===== src/rtl/hs_rr_arbiter.sv =====
// Round-robin arbiter that merges N_REQ valid/ready requesters into one channel.
// A grant lasts up to BURST_MAX beats. Accepted beats go to a one-entry output register tagged with the source index.
module hs_rr_arbiter #(
    parameter int DATA_W    = 32,
    parameter int N_REQ     = 4,
    parameter int IDX_W     = 2,
    parameter int BURST_MAX = 8
) (
    input  logic                    clk,
    input  logic                    rst_n,
    input  logic [N_REQ*DATA_W-1:0] s_data,
    input  logic [N_REQ-1:0]        s_valid,
    output logic [N_REQ-1:0]        s_ready,
    output logic [DATA_W-1:0]       m_data,
    output logic [IDX_W-1:0]        m_id,
    output logic                    m_valid,
    input  logic                    m_ready
);
    localparam int CNT_W = $clog2(BURST_MAX + 1);

    typedef enum logic {IDLE, GRANT} state_t;

    state_t            state_q, state_d;
    logic [IDX_W-1:0]  gnt_q, gnt_d;
    logic [IDX_W-1:0]  rr_ptr_q, rr_ptr_d;
    logic [CNT_W-1:0]  beat_cnt_q, beat_cnt_d;
    logic [DATA_W-1:0] m_data_q, m_data_d;
    logic [IDX_W-1:0]  m_id_q, m_id_d;
    logic              m_valid_q, m_valid_d;

    logic              sel_valid;
    logic [DATA_W-1:0] sel_data;
    logic              out_free;
    logic              xfer;
    logic              found;
    logic [IDX_W-1:0]  pick;
    int                scan_idx;

    // Only the granted requester is ever looked at.
    always_comb begin
        sel_valid = 1'b0;
        sel_data  = '0;
        for (int i = 0; i < N_REQ; i++) begin
            if (gnt_q == IDX_W'(i)) begin
                sel_valid = s_valid[i];
                sel_data  = s_data[i*DATA_W +: DATA_W];
            end
        end
    end

    // Scan starts at rr_ptr and wraps modulo N_REQ. The first valid requester wins.
    always_comb begin
        found    = 1'b0;
        pick     = '0;
        scan_idx = 0;
        for (int k = 0; k < N_REQ; k++) begin
            scan_idx = int'(rr_ptr_q) + k;
            if (scan_idx >= N_REQ) scan_idx = scan_idx - N_REQ;
            for (int j = 0; j < N_REQ; j++) begin
                if (!found && scan_idx == j && s_valid[j]) begin
                    found = 1'b1;
                    pick  = IDX_W'(j);
                end
            end
        end
    end

    // s_ready depends on m_ready only, never on s_valid.
    assign out_free = !m_valid_q || m_ready;
    assign xfer     = (state_q == GRANT) && out_free && sel_valid;

    always_comb begin
        s_ready = '0;
        for (int i = 0; i < N_REQ; i++) begin
            s_ready[i] = (state_q == GRANT) && out_free && (gnt_q == IDX_W'(i));
        end
    end

    always_comb begin
        state_d    = state_q;
        gnt_d      = gnt_q;
        rr_ptr_d   = rr_ptr_q;
        beat_cnt_d = beat_cnt_q;
        m_data_d   = m_data_q;
        m_id_d     = m_id_q;
        m_valid_d  = m_valid_q;

        if (m_valid_q && m_ready) m_valid_d = 1'b0;

        case (state_q)
            IDLE: begin
                if (found) begin
                    gnt_d      = pick;
                    beat_cnt_d = '0;
                    state_d    = GRANT;
                end
            end
            GRANT: begin
                if (xfer) begin
                    m_data_d   = sel_data;
                    m_id_d     = gnt_q;
                    m_valid_d  = 1'b1;
                    beat_cnt_d = beat_cnt_q + CNT_W'(1);
                end
                // Release after the last beat of a burst, or when the owner goes idle without a transfer.
                if ((xfer && beat_cnt_q == CNT_W'(BURST_MAX - 1)) || !sel_valid) begin
                    state_d    = IDLE;
                    beat_cnt_d = '0;
                    rr_ptr_d   = (gnt_q == IDX_W'(N_REQ - 1)) ? '0 : gnt_q + IDX_W'(1);
                end
            end
            default: state_d = IDLE;
        endcase
    end

    always_ff @(posedge clk or negedge rst_n) begin
        if (!rst_n) begin
            state_q    <= IDLE;
            gnt_q      <= '0;
            rr_ptr_q   <= '0;
            beat_cnt_q <= '0;
            m_data_q   <= '0;
            m_id_q     <= '0;
            m_valid_q  <= 1'b0;
        end else begin
            state_q    <= state_d;
            gnt_q      <= gnt_d;
            rr_ptr_q   <= rr_ptr_d;
            beat_cnt_q <= beat_cnt_d;
            m_data_q   <= m_data_d;
            m_id_q     <= m_id_d;
            m_valid_q  <= m_valid_d;
        end
    end

    assign m_data  = m_data_q;
    assign m_id    = m_id_q;
    assign m_valid = m_valid_q;

endmodule


===== config.mk =====
export PLATFORM = asap7
export DESIGN_NAME = hs_rr_arbiter
export DESIGN_NICKNAME = d
export VERILOG_FILES = /design/src/rtl/hs_rr_arbiter.sv
export SDC_FILE = /design/constraint.sdc
export NUM_CORES = 1
export LEC_CHECK = 0
export BUFFER_PORTS_ARGS = -buffer_cell BUFx2_ASAP7_75t_R
export CAP_MARGIN = 30
export CELL_PAD_IN_SITES_DETAIL_PLACEMENT = 1
export CELL_PAD_IN_SITES_GLOBAL_PLACEMENT = 1
export CORE_ASPECT_RATIO = 1.25
export CORE_MARGIN = 1.5
export CORE_UTILIZATION = 39
export CORNER = BC
export CTS_CLUSTER_DIAMETER = 8
export CTS_CLUSTER_SIZE = 14
export DETAILED_ROUTE_END_ITERATION = 12
export PLACE_DENSITY = 0.95
export REMOVE_ABC_BUFFERS = 1
export SLEW_MARGIN = 20
export SYNTH_ARGS = -nofsm -noshare
export SYNTH_HDL_FRONTEND = slang
export SYNTH_SLANG_ARGS = --single-unit

===== constraint.sdc =====
# times in ps, capacitances in fF
create_clock -name clk -period 330 [get_ports clk]
set_input_delay 33 -clock clk [delete_from_list [all_inputs] [get_ports clk]]
set_output_delay 33 -clock clk [all_outputs]
set_load 5 [all_outputs]

==> results of run 1 <==
-- final cells by class --
cell class              instances  area (um2)
well taps                      92        2.68
inverters                     110        4.83
flip-flops and latches         44        16.7
clock buffers                   8       0.831
fillers                      1032        59.0
multi-input cells             257        26.6
repair buffers                181        13.5
tie cells                      44        1.92
-- metrics by stage --
step	total power [mW]	hold WS [ps]
2_1_floorplan	1.43	16.1
3_3_place_gp	1.65	37.2
3_5_place_dp	1.68	37.4
4_1_cts	1.80	13.2
5_1_grt	1.87	12.8
6_report	1.81	13.7
-- worst paths after layout --
check                           slack [ps]  cells past startpoint                        end                 startpoint
worst max register to register          59                      4      m_data[6]$_DFFE_PN0P_       gnt_q[0]$_DFFE_PN0P_
worst min register to register          37                      1  beat_cnt_q[3]$_DFFE_PN0P_  beat_cnt_q[3]$_DFFE_PN0P_
max in group asynchronous              284                      1     m_data[21]$_DFFE_PN0P_                      rst_n
worst min-delay path                    14                      3          m_valid$_DFF_PN0_                    m_ready
min in group asynchronous               14                      1     m_data[22]$_DFFE_PN0P_                      rst_n
worst max-delay path                    59                      4      m_data[6]$_DFFE_PN0P_       gnt_q[0]$_DFFE_PN0P_
-- logic make-up (layout without fill, tap and decap cells) --
logic type	count (synthesis)	in the layout	share of synthesized area (%)
other	1	44	0.0861
buffers and inverters	141	299	14.7
AO/OA/AOI/OAI	123	123	28.4
flip-flops	44	44	32.8
XOR/XNOR	1	1	0.316
AND/OR/NAND/NOR	133	133	23.7
-- routing by layer --
layer | track usage, % | up-vias | share of wire, %
M1 | - | 1795 | -
M2 | 15.0 | 2407 | 31
M3 | 18.5 | 297 | 49
M4 | 4.61 | 108 | 11
M5 | 3.96 | 0 | 9.1
M6 | 0 | 0 | 0
M7 | 0 | - | 0
-- power by group --
part,switching (mW),internal (mW)
Combinational,0.673,0.559
Clock,0.0637,0.0578
Sequential,0.111,0.346
-- cells in the mapped netlist (2+ instances only) --
cell type    count  area [um2]
AND2x2           2       0.175
OR2x2            4       0.350
INVx1          109        4.77
NAND2x1         76        6.65
NOR3x1           3       0.481
AND3x1           4       0.350
DFFASRHQNx1     44        16.7
OR4x1            3       0.306
OA22x2           3       0.437
AO21x1           4       0.350
OR3x1           36        3.15
OA21x2           9       0.919
OAI22x1          2       0.292
OAI21x1         34        3.97
BUFx2           23        1.68
BUFx6f           4       0.583
NOR2x1           2       0.175
AOI22x1          3       0.437
BUFx3            3       0.262
OA211x2         66        7.70
-- critical path: cells and delay by family (launching register included) --
| family | cells | cell delay (ps) |
|---|---|---|
| DFF | 1 | 64 |
| and+or+nand+nor | 1 | 24 |
| AOI/OAI and AO/OA | 2 | 60 |
| buffers and inverters | 1 | 28 |
-- flip-flops by register name (all words and copies together) (netlist names) --
name        count
m_data         32
beat_cnt_q      4
gnt_q           2
m_id            2
rr_ptr_q        2
m_valid         1
state_q         1
==> qor.json, run 1 <==
{
  "fin_crit_ps": 271,
  "clk_pin_slew_ps": 19,
  "die-area_um2": 208,
  "nNetsFinal": 778,
  "timing.critical_path.cells": "BUFx6f > OA211x2 > OR3x1 > OAI21x1",
  "grt_max_degree": 90,
  "inserted_clock_buffers": 5,
  "vias_in_the_first_global_route": 4797,
  "cts_setup_buffers": 0,
  "mean_number_of_vias_per_cell": 6.26,
  "layout.cells.most_common": "BUFx2",
  "place.detailed.hpwl_um": 1240,
  "fin_tns_setup_ps": 0,
  "finalInstanceArea_um2": 67.0,
  "drt_pre_antenna_iters": 4,
  "synth_async_sr_flop_share_pct": 100,
  "max_clock_freq_ghz": 3.69,
  "design.portCount": 174,
  "p_leak_nw": 33.4,
  "pre_cts_ws_ps": 64.1,
  "first_pass_grt_wire_length_um": 2340,
  "fin_worst_skew_ps": 2.43,
  "run_status": "completed",
  "synth_seq_cells": 44,
  "ant_nets": 0,
  "final_hold_viol_count": 0,
  "worstHoldPathType": "primary input to register",
  "antenna_cells": 0,
  "placeableCoreArea_um2": 126,
  "global_route.usage.total_pct": 8.65,
  "detail_route.iter0.violations": 149,
  "synthesis.area_um2": 50.8,
  "clock_tree_from_tritoncts": "built",
  "postLayoutSetupSlackWorst_ps": 59.2,
  "wl_m2_um": 461,
  "tightestPinTransition_ps": 268,
  "cp.required_ps": 359,
  "finalCoreUtilization_pct": 53.2,
  "report.final.setup_viol": 0,
  "ctsResizeCount": 0,
  "synth-main-ff-cell": "DFFASRHQNx1",
  "layout.cells.most_common_list": "175 x BUFx2, 109 x INVx1, 76 x NAND2x1, 66 x OA211x2",
  "cp.arrival_ps": 300,
  "worstSetupPathType": "register to register",
  "cts_buffer_depth": 2,
  "route.detailed.wl_per_inst_um": 2.04,
  "ir_drop_v": 0.00781,
  "amount_of_wire_on_m4_after_detailed_routing_um": 172,
  "wl_m3_um": 728,
  "synthesis.instances": 443,
  "synthDistinctLibCells": 29,
  "critical_path.slowest_cell": "DFFASRHQNx1",
  "yosys_warnings": 1,
  "globalplace.congestion": 0.543,
  "crit_path_end_kind": "register",
  "wl_um": 1500,
  "die-width_um": 13.2,
  "period_share_pct": 82.1,
  "crit_path_max_incr_delay_ps": 64,
  "syn_to_final_growth_pct": 32.0,
  "total_congestion_overflow": 0,
  "die_height_um": 15.8,
  "fp-row-count": 46,
  "yosysSeqAreaShare_pct": 32.8,
  "setup_repair_after_global_routing_missed_its_margin": "no",
  "layout.cells.non_filler": 736,
  "placed_area_um2": 66.2,
  "port-buffer-count": 173,
  "worstSkewPairLatency_ps": 42,
  "post_cts_hold_buffer_count": 0,
  "timing.max_cap.violations": 0,
  "final_layout_size_suffix_gt1_share_pct": 42.9,
  "power_density_nw_per_um2": 27000,
  "critical_path.max_fanout": 89,
  "numClockSinks": 44,
  "placed_cells": 728,
  "final-max-slew-violation-count": 0,
  "cts.root.buffer_cell": "BUFx4",
  "max_slew_margin_pct": 16.4,
  "critPathLaunchType": "register",
  "initial_core_util_pct": 40.3,
  "route.detailed.drc": 0,
  "average_instance_area_after_synthesis_um2": 0.115,
  "vias": 4607,
  "htree_levels": 2
}
Power figures use the tool's default switching activity.
==> run 2: changes to the inputs <==
--- a/config.mk
+++ b/config.mk
@@ -11,12 +11,12 @@
 export CELL_PAD_IN_SITES_GLOBAL_PLACEMENT = 1
 export CORE_ASPECT_RATIO = 1.25
 export CORE_MARGIN = 1.5
-export CORE_UTILIZATION = 39
+export CORE_UTILIZATION = 36
 export CORNER = BC
 export CTS_CLUSTER_DIAMETER = 8
 export CTS_CLUSTER_SIZE = 14
 export DETAILED_ROUTE_END_ITERATION = 12
-export PLACE_DENSITY = 0.95
+export PLACE_DENSITY = 0.89
 export REMOVE_ABC_BUFFERS = 1
 export SLEW_MARGIN = 20
 export SYNTH_ARGS = -nofsm -noshare
==> constraint.sdc (replaced) <==
# times in ps, capacitances in fF
create_clock -name clk -period 260 [get_ports clk]
set_input_delay 26 -clock clk [delete_from_list [all_inputs] [get_ports clk]]
set_output_delay 26 -clock clk [all_outputs]
set_load 5 [all_outputs]
==> run 2 against run 1 <==
  * Clock power rose by 27%
  * Critical path type unchanged
  * Combinational power grew 28%
  * Clock skew about the same
  * Clock-buffer cell count did not move
==> qor.json, run 2 (synthesis gave the netlist of run 1 again) <==
{
  "nNetsFinal": {"value": 780, "change": "+0.26%"},
  "tightestPinTransition": {"value": 237, "unit": "ps", "change": "-30.6 ps"},
  "report.final.setup_viol": {"value": 0, "change": "unchanged"},
  "fin_worst_skew": {"value": 2.45, "unit": "ps", "change": "+0.0126 ps"},
  "final_hold_viol_count": {"value": 0, "change": "unchanged"},
  "critical_path.slowest_cell": "DFFASRHQNx1",
  "detail_route.iter0.violations": {"value": 105, "change": "-30%"},
  "setup_repair_after_global_routing_missed_its_margin": "no",
  "place.detailed.hpwl": {"value": 1210, "unit": "um", "change": "-2.0%"},
  "numClockSinks": {"value": 44, "change": "unchanged"},
  "pre_cts_ws": {"value": 41.6, "unit": "ps", "change": "-22.5 ps"},
  "syn_to_final_growth_pct": 32.4,
  "clock_tree_from_tritoncts": "built",
  "cp.buffers_inverters": {"value": 1, "change": "unchanged"},
  "largest_register_ffs": {"value": 32, "change": "unchanged"},
  "grt_max_degree": {"value": 90, "change": "unchanged"},
  "route.detailed.drc": {"value": 0, "change": "unchanged"},
  "register_to_register_path_depth": {"value": 4, "change": "unchanged"},
  "drt_pre_antenna_iters": {"value": 3, "change": "-1"},
  "cp.arrival": {"value": 287, "unit": "ps", "change": "-13 ps"},
  "ant_nets": {"value": 0, "change": "unchanged"},
  "vias_in_the_first_global_route": {"value": 4794, "change": "-0.063%"},
  "antenna_cells": {"value": 0, "change": "unchanged"},
  "cp.required": {"value": 289, "unit": "ps", "change": "-70 ps"},
  "globalplace.congestion": {"value": 0.526, "change": "-3.1%"},
  "vias": {"value": 4545, "change": "-1.3%"},
  "crit_path_end_kind": "register",
  "final-max-slew-violation-count": {"value": 0, "change": "unchanged"},
  "layout.cells.non_filler": {"value": 742, "change": "+0.82%"},
  "post_cts_hold_buffer_count": {"value": 0, "change": "unchanged"},
  "cts_setup_buffers": {"value": 0, "change": "unchanged"},
  "die-width": {"value": 13.6, "unit": "um", "change": "+3.2%"},
  "ctsResizeCount": {"value": 0, "change": "unchanged"},
  "postLayoutSetupSlackWorst": {"value": 2.04, "unit": "ps", "change": "-57.1 ps"},
  "worstSkewPairLatency": {"value": 42, "unit": "ps", "change": "about the same"},
  "ir_drop": {"value": 0.0147, "unit": "V", "change": "+89%"},
  "final_layout_size_suffix_gt1_share": {"value": 43.0, "unit": "%", "change": "+0.18 points"},
  "design.portCount": {"value": 174, "change": "unchanged"},
  "cp_top_family": "flip-flops",
  "htree_levels": {"value": 2, "change": "unchanged"},
  "run_status": "completed",
  "placed_cells": {"value": 734, "change": "+0.82%"},
  "report.power.total": {"value": 2.29, "unit": "mW", "change": "+26%"},
  "cts_buffer_depth": {"value": 2, "change": "unchanged"},
  "path_length_in_cells_of_the_critical_path": {"value": 4, "change": "unchanged"},
  "fp-row-count": {"value": 48, "change": "+4.3%"},
  "mean_number_of_vias_per_cell": {"value": 6.13, "change": "-2.1%"},
  "critical_path.max_fanout": {"value": 89, "change": "unchanged"},
  "route.detailed.wl_per_inst": {"value": 1.97, "unit": "um", "change": "-3.3%"},
  "timing.max_cap.violations": {"value": 0, "change": "unchanged"},
  "worstHoldPathType": "primary input to async pin",
  "layout.cells.most_common_list": "175 x BUFx2, 109 x INVx1, 76 x NAND2x1, 66 x OA211x2",
  "die-area": {"value": 222, "unit": "um2", "change": "+6.6%"},
  "crit_path_max_incr_delay": {"value": 63, "unit": "ps", "change": "about the same"},
  "max_clock_freq": {"value": 3.88, "unit": "GHz", "change": "+5.0%"},
  "period_share": {"value": 99.2, "unit": "%", "change": "+17 points"},
  "die_height": {"value": 16.3, "unit": "um", "change": "+3.3%"},
  "cts.root.buffer_cell": "BUFx4",
  "port-buffer-count": {"value": 173, "change": "unchanged"},
  "initial_core_util": {"value": 37.0, "unit": "%", "change": "-3.3 points"},
  "wl": {"value": 1460, "unit": "um", "change": "-2.5%"},
  "p_leak": {"value": 33.5, "unit": "nW", "change": "+0.19%"},
  "placeableCoreArea": {"value": 137, "unit": "um2", "change": "+8.8%"},
  "max_slew_margin": {"value": 25.9, "unit": "%", "change": "+9.6 points"},
  "inserted_clock_buffers": {"value": 5, "change": "unchanged"},
  "first_pass_grt_wire_length": {"value": 2330, "unit": "um", "change": "-0.30%"},
  "power_density": {"value": 34000, "unit": "nW/um2", "change": "+26%"},
  "finalInstanceArea": {"value": 67.3, "unit": "um2", "change": "+0.35%"},
  "critPathLaunchType": "register",
  "finalCoreUtilization": {"value": 49.0, "unit": "%", "change": "-4.1 points"},
  "r2r_setup_slack": {"value": 2, "unit": "ps", "change": "-57 ps"},
  "worstSetupPathType": "register to register",
  "total_congestion_overflow": {"value": 0, "change": "unchanged"},
  "clk_pin_slew": {"value": 18, "unit": "ps", "change": "about the same"},
  "timing.critical_path.cells": "BUFx6f > OA211x2 > OR3x1 > OAI21x1",
  "global_route.usage.total": {"value": 8.14, "unit": "%", "change": "-0.51 points"},
  "layout.cells.most_common": "BUFx2",
  "placed_area": {"value": 66.4, "unit": "um2", "change": "+0.35%"},
  "fin_crit": {"value": 258, "unit": "ps", "change": "-12.9 ps"}
}
## run 2: cell types whose count changed in the layout (fill, tap and decap cells not counted), sizes merged
cell / before / now
BUF: 189 / 191
## run 2: report_power, final
part           switching, mW  total [mW]  leakage, nW  internal [mW]
clock                 0.0814       0.155        0.620         0.0733
combinational          0.862        1.57         27.8          0.705
sequential             0.125       0.565         5.08          0.439
total                   1.07        2.29         33.5           1.22
## run 2: through the flow
step                      TNS (ps)  hold slack, ps
final                            0            5.50
after detailed placement         0            38.0
after floorplan             -13080            9.10
after CTS                        0            6.06
after global placement           0            37.0
after global routing             0            6.07
## run 2: worst register-to-register path, stage delays in order (launching register included)
cell and delay (ps):
DFFASRHQNx1 63, BUFx6f 30, OA211x2 122, OR3x1 23, OAI21x1 7
## run 2: final timing paths
kind,from,endpoint
worst max-delay path,gnt_q[0]$_DFFE_PN0P_,m_data[9]$_DFFE_PN0P_
worst min-delay path,rst_n,m_data[22]$_DFFE_PN0P_
worst max register to register,gnt_q[0]$_DFFE_PN0P_,m_data[9]$_DFFE_PN0P_
worst min register to register,m_data[4]$_DFFE_PN0P_,m_data[4]$_DFFE_PN0P_
max in group asynchronous,rst_n,m_data[0]$_DFFE_PN0P_
min in group clk,m_ready,m_valid$_DFF_PN0_
## run 2: per-layer routing
layer / part of all wire (%) / routed length (um) / global-route usage [%] / vias up
M6: 0 / 0 / 0 / 0
M7: 0 / 0 / 0 / -
M3: 50 / 726 / 17.2 / 298
M4: 12 / 181 / 4.92 / 117
M1: - / - / - / 1799
M2: 29 / 426 / 13.9 / 2331
M5: 8.6 / 125 / 3.67 / 0
## run 2: final cells by class
cell class	instances	area [um2]
Clock buffer	8	0.831
Inverter	110	4.83
Tie cell	44	1.92
Tap cell	96	2.80
Multi-Input combinational cell	257	26.6
Timing Repair Buffer	183	13.6
Fill cell	1055	69.9
Sequential cell	44	16.7
==> run 3: changes to the inputs <==
--- a/config.mk
+++ b/config.mk
@@ -14,10 +14,8 @@
 export CORE_UTILIZATION = 36
 export CORNER = BC
 export CTS_CLUSTER_DIAMETER = 8
-export CTS_CLUSTER_SIZE = 14
 export DETAILED_ROUTE_END_ITERATION = 12
-export PLACE_DENSITY = 0.89
-export REMOVE_ABC_BUFFERS = 1
+export PLACE_DENSITY = 0.93
 export SLEW_MARGIN = 20
 export SYNTH_ARGS = -nofsm -noshare
 export SYNTH_HDL_FRONTEND = slang
==> run 3 against run 2 <==
  * Combinational power barely moved
  * Cell count fell by 0.13%
  * Clock power is essentially flat
  * First-iteration DRC count decreased by 16%
  * Worst hold slack got worse by 3.8 ps
  * Routed wire length grew 5.1%
  * Largest power group unchanged
  * Highest routed layer unchanged
==> qor.json, run 3 (synthesis gave the netlist of run 1 again) <==
{
  "place.detailed.hpwl": {"value": 1270, "unit": "um", "change": "+4.5%"},
  "placeableCoreArea": {"value": 137, "unit": "um2", "change": "unchanged"},
  "layout.cells.most_common": "BUFx2",
  "max_slew_margin": {"value": 49.2, "unit": "%", "change": "+23 points"},
  "vias": {"value": 4710, "change": "+3.6%"},
  "wl_m2": {"value": 491, "unit": "um", "change": "+15%"},
  "clk_pin_slew": {"value": 18, "unit": "ps", "change": "about the same"},
  "fin_crit": {"value": 244, "unit": "ps", "change": "-14.0 ps"},
  "ant_nets": {"value": 0, "change": "unchanged"},
  "fillers": {"value": 1078, "change": "+2.2%"},
  "timing.critical_path.cells": "BUFx3 > OR4x1 > INVx1 > BUFx2",
  "p_leak": {"value": 33.4, "unit": "nW", "change": "-0.21%"},
  "clock_tree_from_tritoncts": "built",
  "layout.cells.most_common_list": "175 x BUFx2, 109 x INVx1, 76 x NAND2x1, 66 x OA211x2",
  "drt_pre_antenna_iters": {"value": 3, "change": "unchanged"},
  "wl": {"value": 1540, "unit": "um", "change": "+5.1%"},
  "cp.arrival": {"value": 218, "unit": "ps", "change": "-69 ps"},
  "first_pass_grt_wire_length": {"value": 2360, "unit": "um", "change": "+1.3%"},
  "route.detailed.drc": {"value": 0, "change": "unchanged"},
  "antenna_cells": {"value": 0, "change": "unchanged"},
  "die-width": {"value": 13.6, "unit": "um", "change": "unchanged"},
  "timing.max_cap.violations": {"value": 0, "change": "unchanged"},
  "nNetsFinal": {"value": 779, "change": "-0.13%"},
  "die_height": {"value": 16.3, "unit": "um", "change": "unchanged"},
  "worstSetupPathType": "register to output pin",
  "post_cts_hold_buffer_count": {"value": 0, "change": "unchanged"},
  "largest_register_ffs": {"value": 32, "change": "unchanged"},
  "design.portCount": {"value": 174, "change": "unchanged"},
  "report.final.setup_viol": {"value": 0, "change": "unchanged"},
  "globalplace.congestion": {"value": 0.514, "change": "-2.3%"},
  "numClockSinks": {"value": 44, "change": "unchanged"},
  "ir_drop": {"value": 0.00923, "unit": "V", "change": "-37%"},
  "power_density": {"value": 33900, "unit": "nW/um2", "change": "-0.18%"},
  "cp_top_family": "flip-flops",
  "htree_levels": {"value": 2, "change": "unchanged"},
  "syn_to_final_growth_pct": 32.3,
  "fin_tns_setup": {"value": 0, "unit": "ps", "change": "unchanged"},
  "final_hold_viol_count": {"value": 0, "change": "unchanged"},
  "inserted_clock_buffers": {"value": 5, "change": "unchanged"},
  "total_congestion_overflow": {"value": 0, "change": "unchanged"},
  "port-buffer-count": {"value": 173, "change": "unchanged"},
  "vias_in_the_first_global_route": {"value": 4785, "change": "-0.19%"},
  "period_share": {"value": 93.8, "unit": "%", "change": "-5.4 points"},
  "detail_route.iter0.violations": {"value": 88, "change": "-16%"},
  "cp.required": {"value": 234, "unit": "ps", "change": "-55 ps"},
  "ctsResizeCount": {"value": 0, "change": "unchanged"},
  "cp.buffers_inverters": {"value": 3, "change": "+2"},
  "max_clock_freq": {"value": 4.10, "unit": "GHz", "change": "+5.7%"},
  "amount_of_wire_on_m4_after_detailed_routing": {"value": 162, "unit": "um", "change": "-10%"},
  "tightestPinTransition": {"value": 162, "unit": "ps", "change": "-74.5 ps"},
  "fp-row-count": {"value": 48, "change": "unchanged"},
  "run_status": "completed",
  "register_to_register_path_depth": {"value": 5, "change": "+1"},
  "global_route.usage.total": {"value": 8.29, "unit": "%", "change": "+0.15 points"},
  "route.detailed.wl_per_inst": {"value": 2.07, "unit": "um", "change": "+5.3%"},
  "report.power.total": {"value": 2.28, "unit": "mW", "change": "-0.31%"},
  "cts.root.buffer_cell": "BUFx4",
  "setup_repair_after_global_routing_missed_its_margin": "no",
  "wl_m3": {"value": 759, "unit": "um", "change": "+4.5%"},
  "path_length_in_cells_of_the_critical_path": {"value": 4, "change": "unchanged"},
  "initial_core_util": {"value": 37.0, "unit": "%", "change": "unchanged"},
  "worstHoldPathType": "primary input to async pin",
  "cts_setup_buffers": {"value": 0, "change": "unchanged"},
  "critPathLaunchType": "register",
  "critical_path.max_fanout": {"value": 29, "change": "-67%"},
  "final_layout_size_suffix_gt1_share": {"value": 42.9, "unit": "%", "change": "-0.088 points"},
  "final-max-slew-violation-count": {"value": 0, "change": "unchanged"},
  "grt_max_degree": {"value": 76, "change": "-16%"},
  "r2r_setup_slack": {"value": 30, "unit": "ps", "change": "+28 ps"},
  "cts_buffer_depth": {"value": 2, "change": "unchanged"},
  "crit_path_end_kind": "output pin",
  "mean_number_of_vias_per_cell": {"value": 6.36, "change": "+3.8%"},
  "die-area": {"value": 222, "unit": "um2", "change": "unchanged"},
  "fin_worst_skew": {"value": 2.52, "unit": "ps", "change": "+0.0698 ps"},
  "worstSkewPairLatency": {"value": 42, "unit": "ps", "change": "about the same"},
  "crit_path_max_incr_delay": {"value": 66, "unit": "ps", "change": "+3 ps"},
  "critical_path.slowest_cell": "DFFASRHQNx1"
}
-- run 3: per-stage QoR --
stage / instances / setup slack, ps / utilization (%) / area (um2) / hold WS, ps
after floorplan: 486 / 55.1 / - / 52.7 / 9.10
after global placement: 733 / 43.0 / 48.4 / 66.4 / 37.9
after detailed placement: 733 / 36.5 / 48.4 / 66.4 / 38.3
after CTS: 741 / 23.2 / 49.0 / 67.2 / 5.30
after global routing: 741 / 13.7 / 49.0 / 67.2 / 4.57
final: 741 / 16.1 / 49.0 / 67.2 / 1.74
-- run 3: power breakdown --
| group | switching (mW) | internal (mW) |
|---|---|---|
| clock | 0.0801 | 0.0733 |
| combinational | 0.867 | 0.689 |
| sequential | 0.130 | 0.440 |
| total | 1.08 | 1.20 |
-- run 3: area by class of cell --
type,instances,area (um2),area share [%]
Sequential cell,44,16.7,24.8
Tap cell,96,2.80,4.17
Timing Repair Buffer,182,13.5,20.1
Tie cell,44,1.92,2.86
Inverter,110,4.83,7.18
Multi-Input combinational cell,257,26.6,39.6
Clock buffer,8,0.831,1.24
-- run 3: path summary, 6_finish.rpt --
kind	from	endpoint
worst max-delay path	gnt_q[1]$_DFFE_PN0P_	s_ready[3]
worst min-delay path	rst_n	m_id[1]$_DFFE_PN0P_
worst max register to register	gnt_q[1]$_DFFE_PN0P_	m_data[20]$_DFFE_PN0P_
worst min register to register	m_data[7]$_DFFE_PN0P_	m_data[7]$_DFFE_PN0P_
max in group asynchronous	rst_n	m_data[9]$_DFFE_PN0P_
min in group clk	s_valid[0]	gnt_q[0]$_DFFE_PN0P_
-- run 3: per-layer routing --
metal / up-vias / GRT usage, % / share of wire (%)
M1: 1797 / - / -
M2: 2480 / 15.6 / 32
M3: 326 / 17.5 / 49
M4: 107 / 3.39 / 11
M5: 0 / 3.74 / 7.9
M6: 0 / 0 / 0
M7: - / 0 / 0
-- run 3: worst reg2reg max path, stage delays in order (launching register included) --
cell         delay (ps)
DFFASRHQNx1          66
OA211x2              50
OR4x1                32
BUFx3                25
OR3x1                37
OAI21x1               7
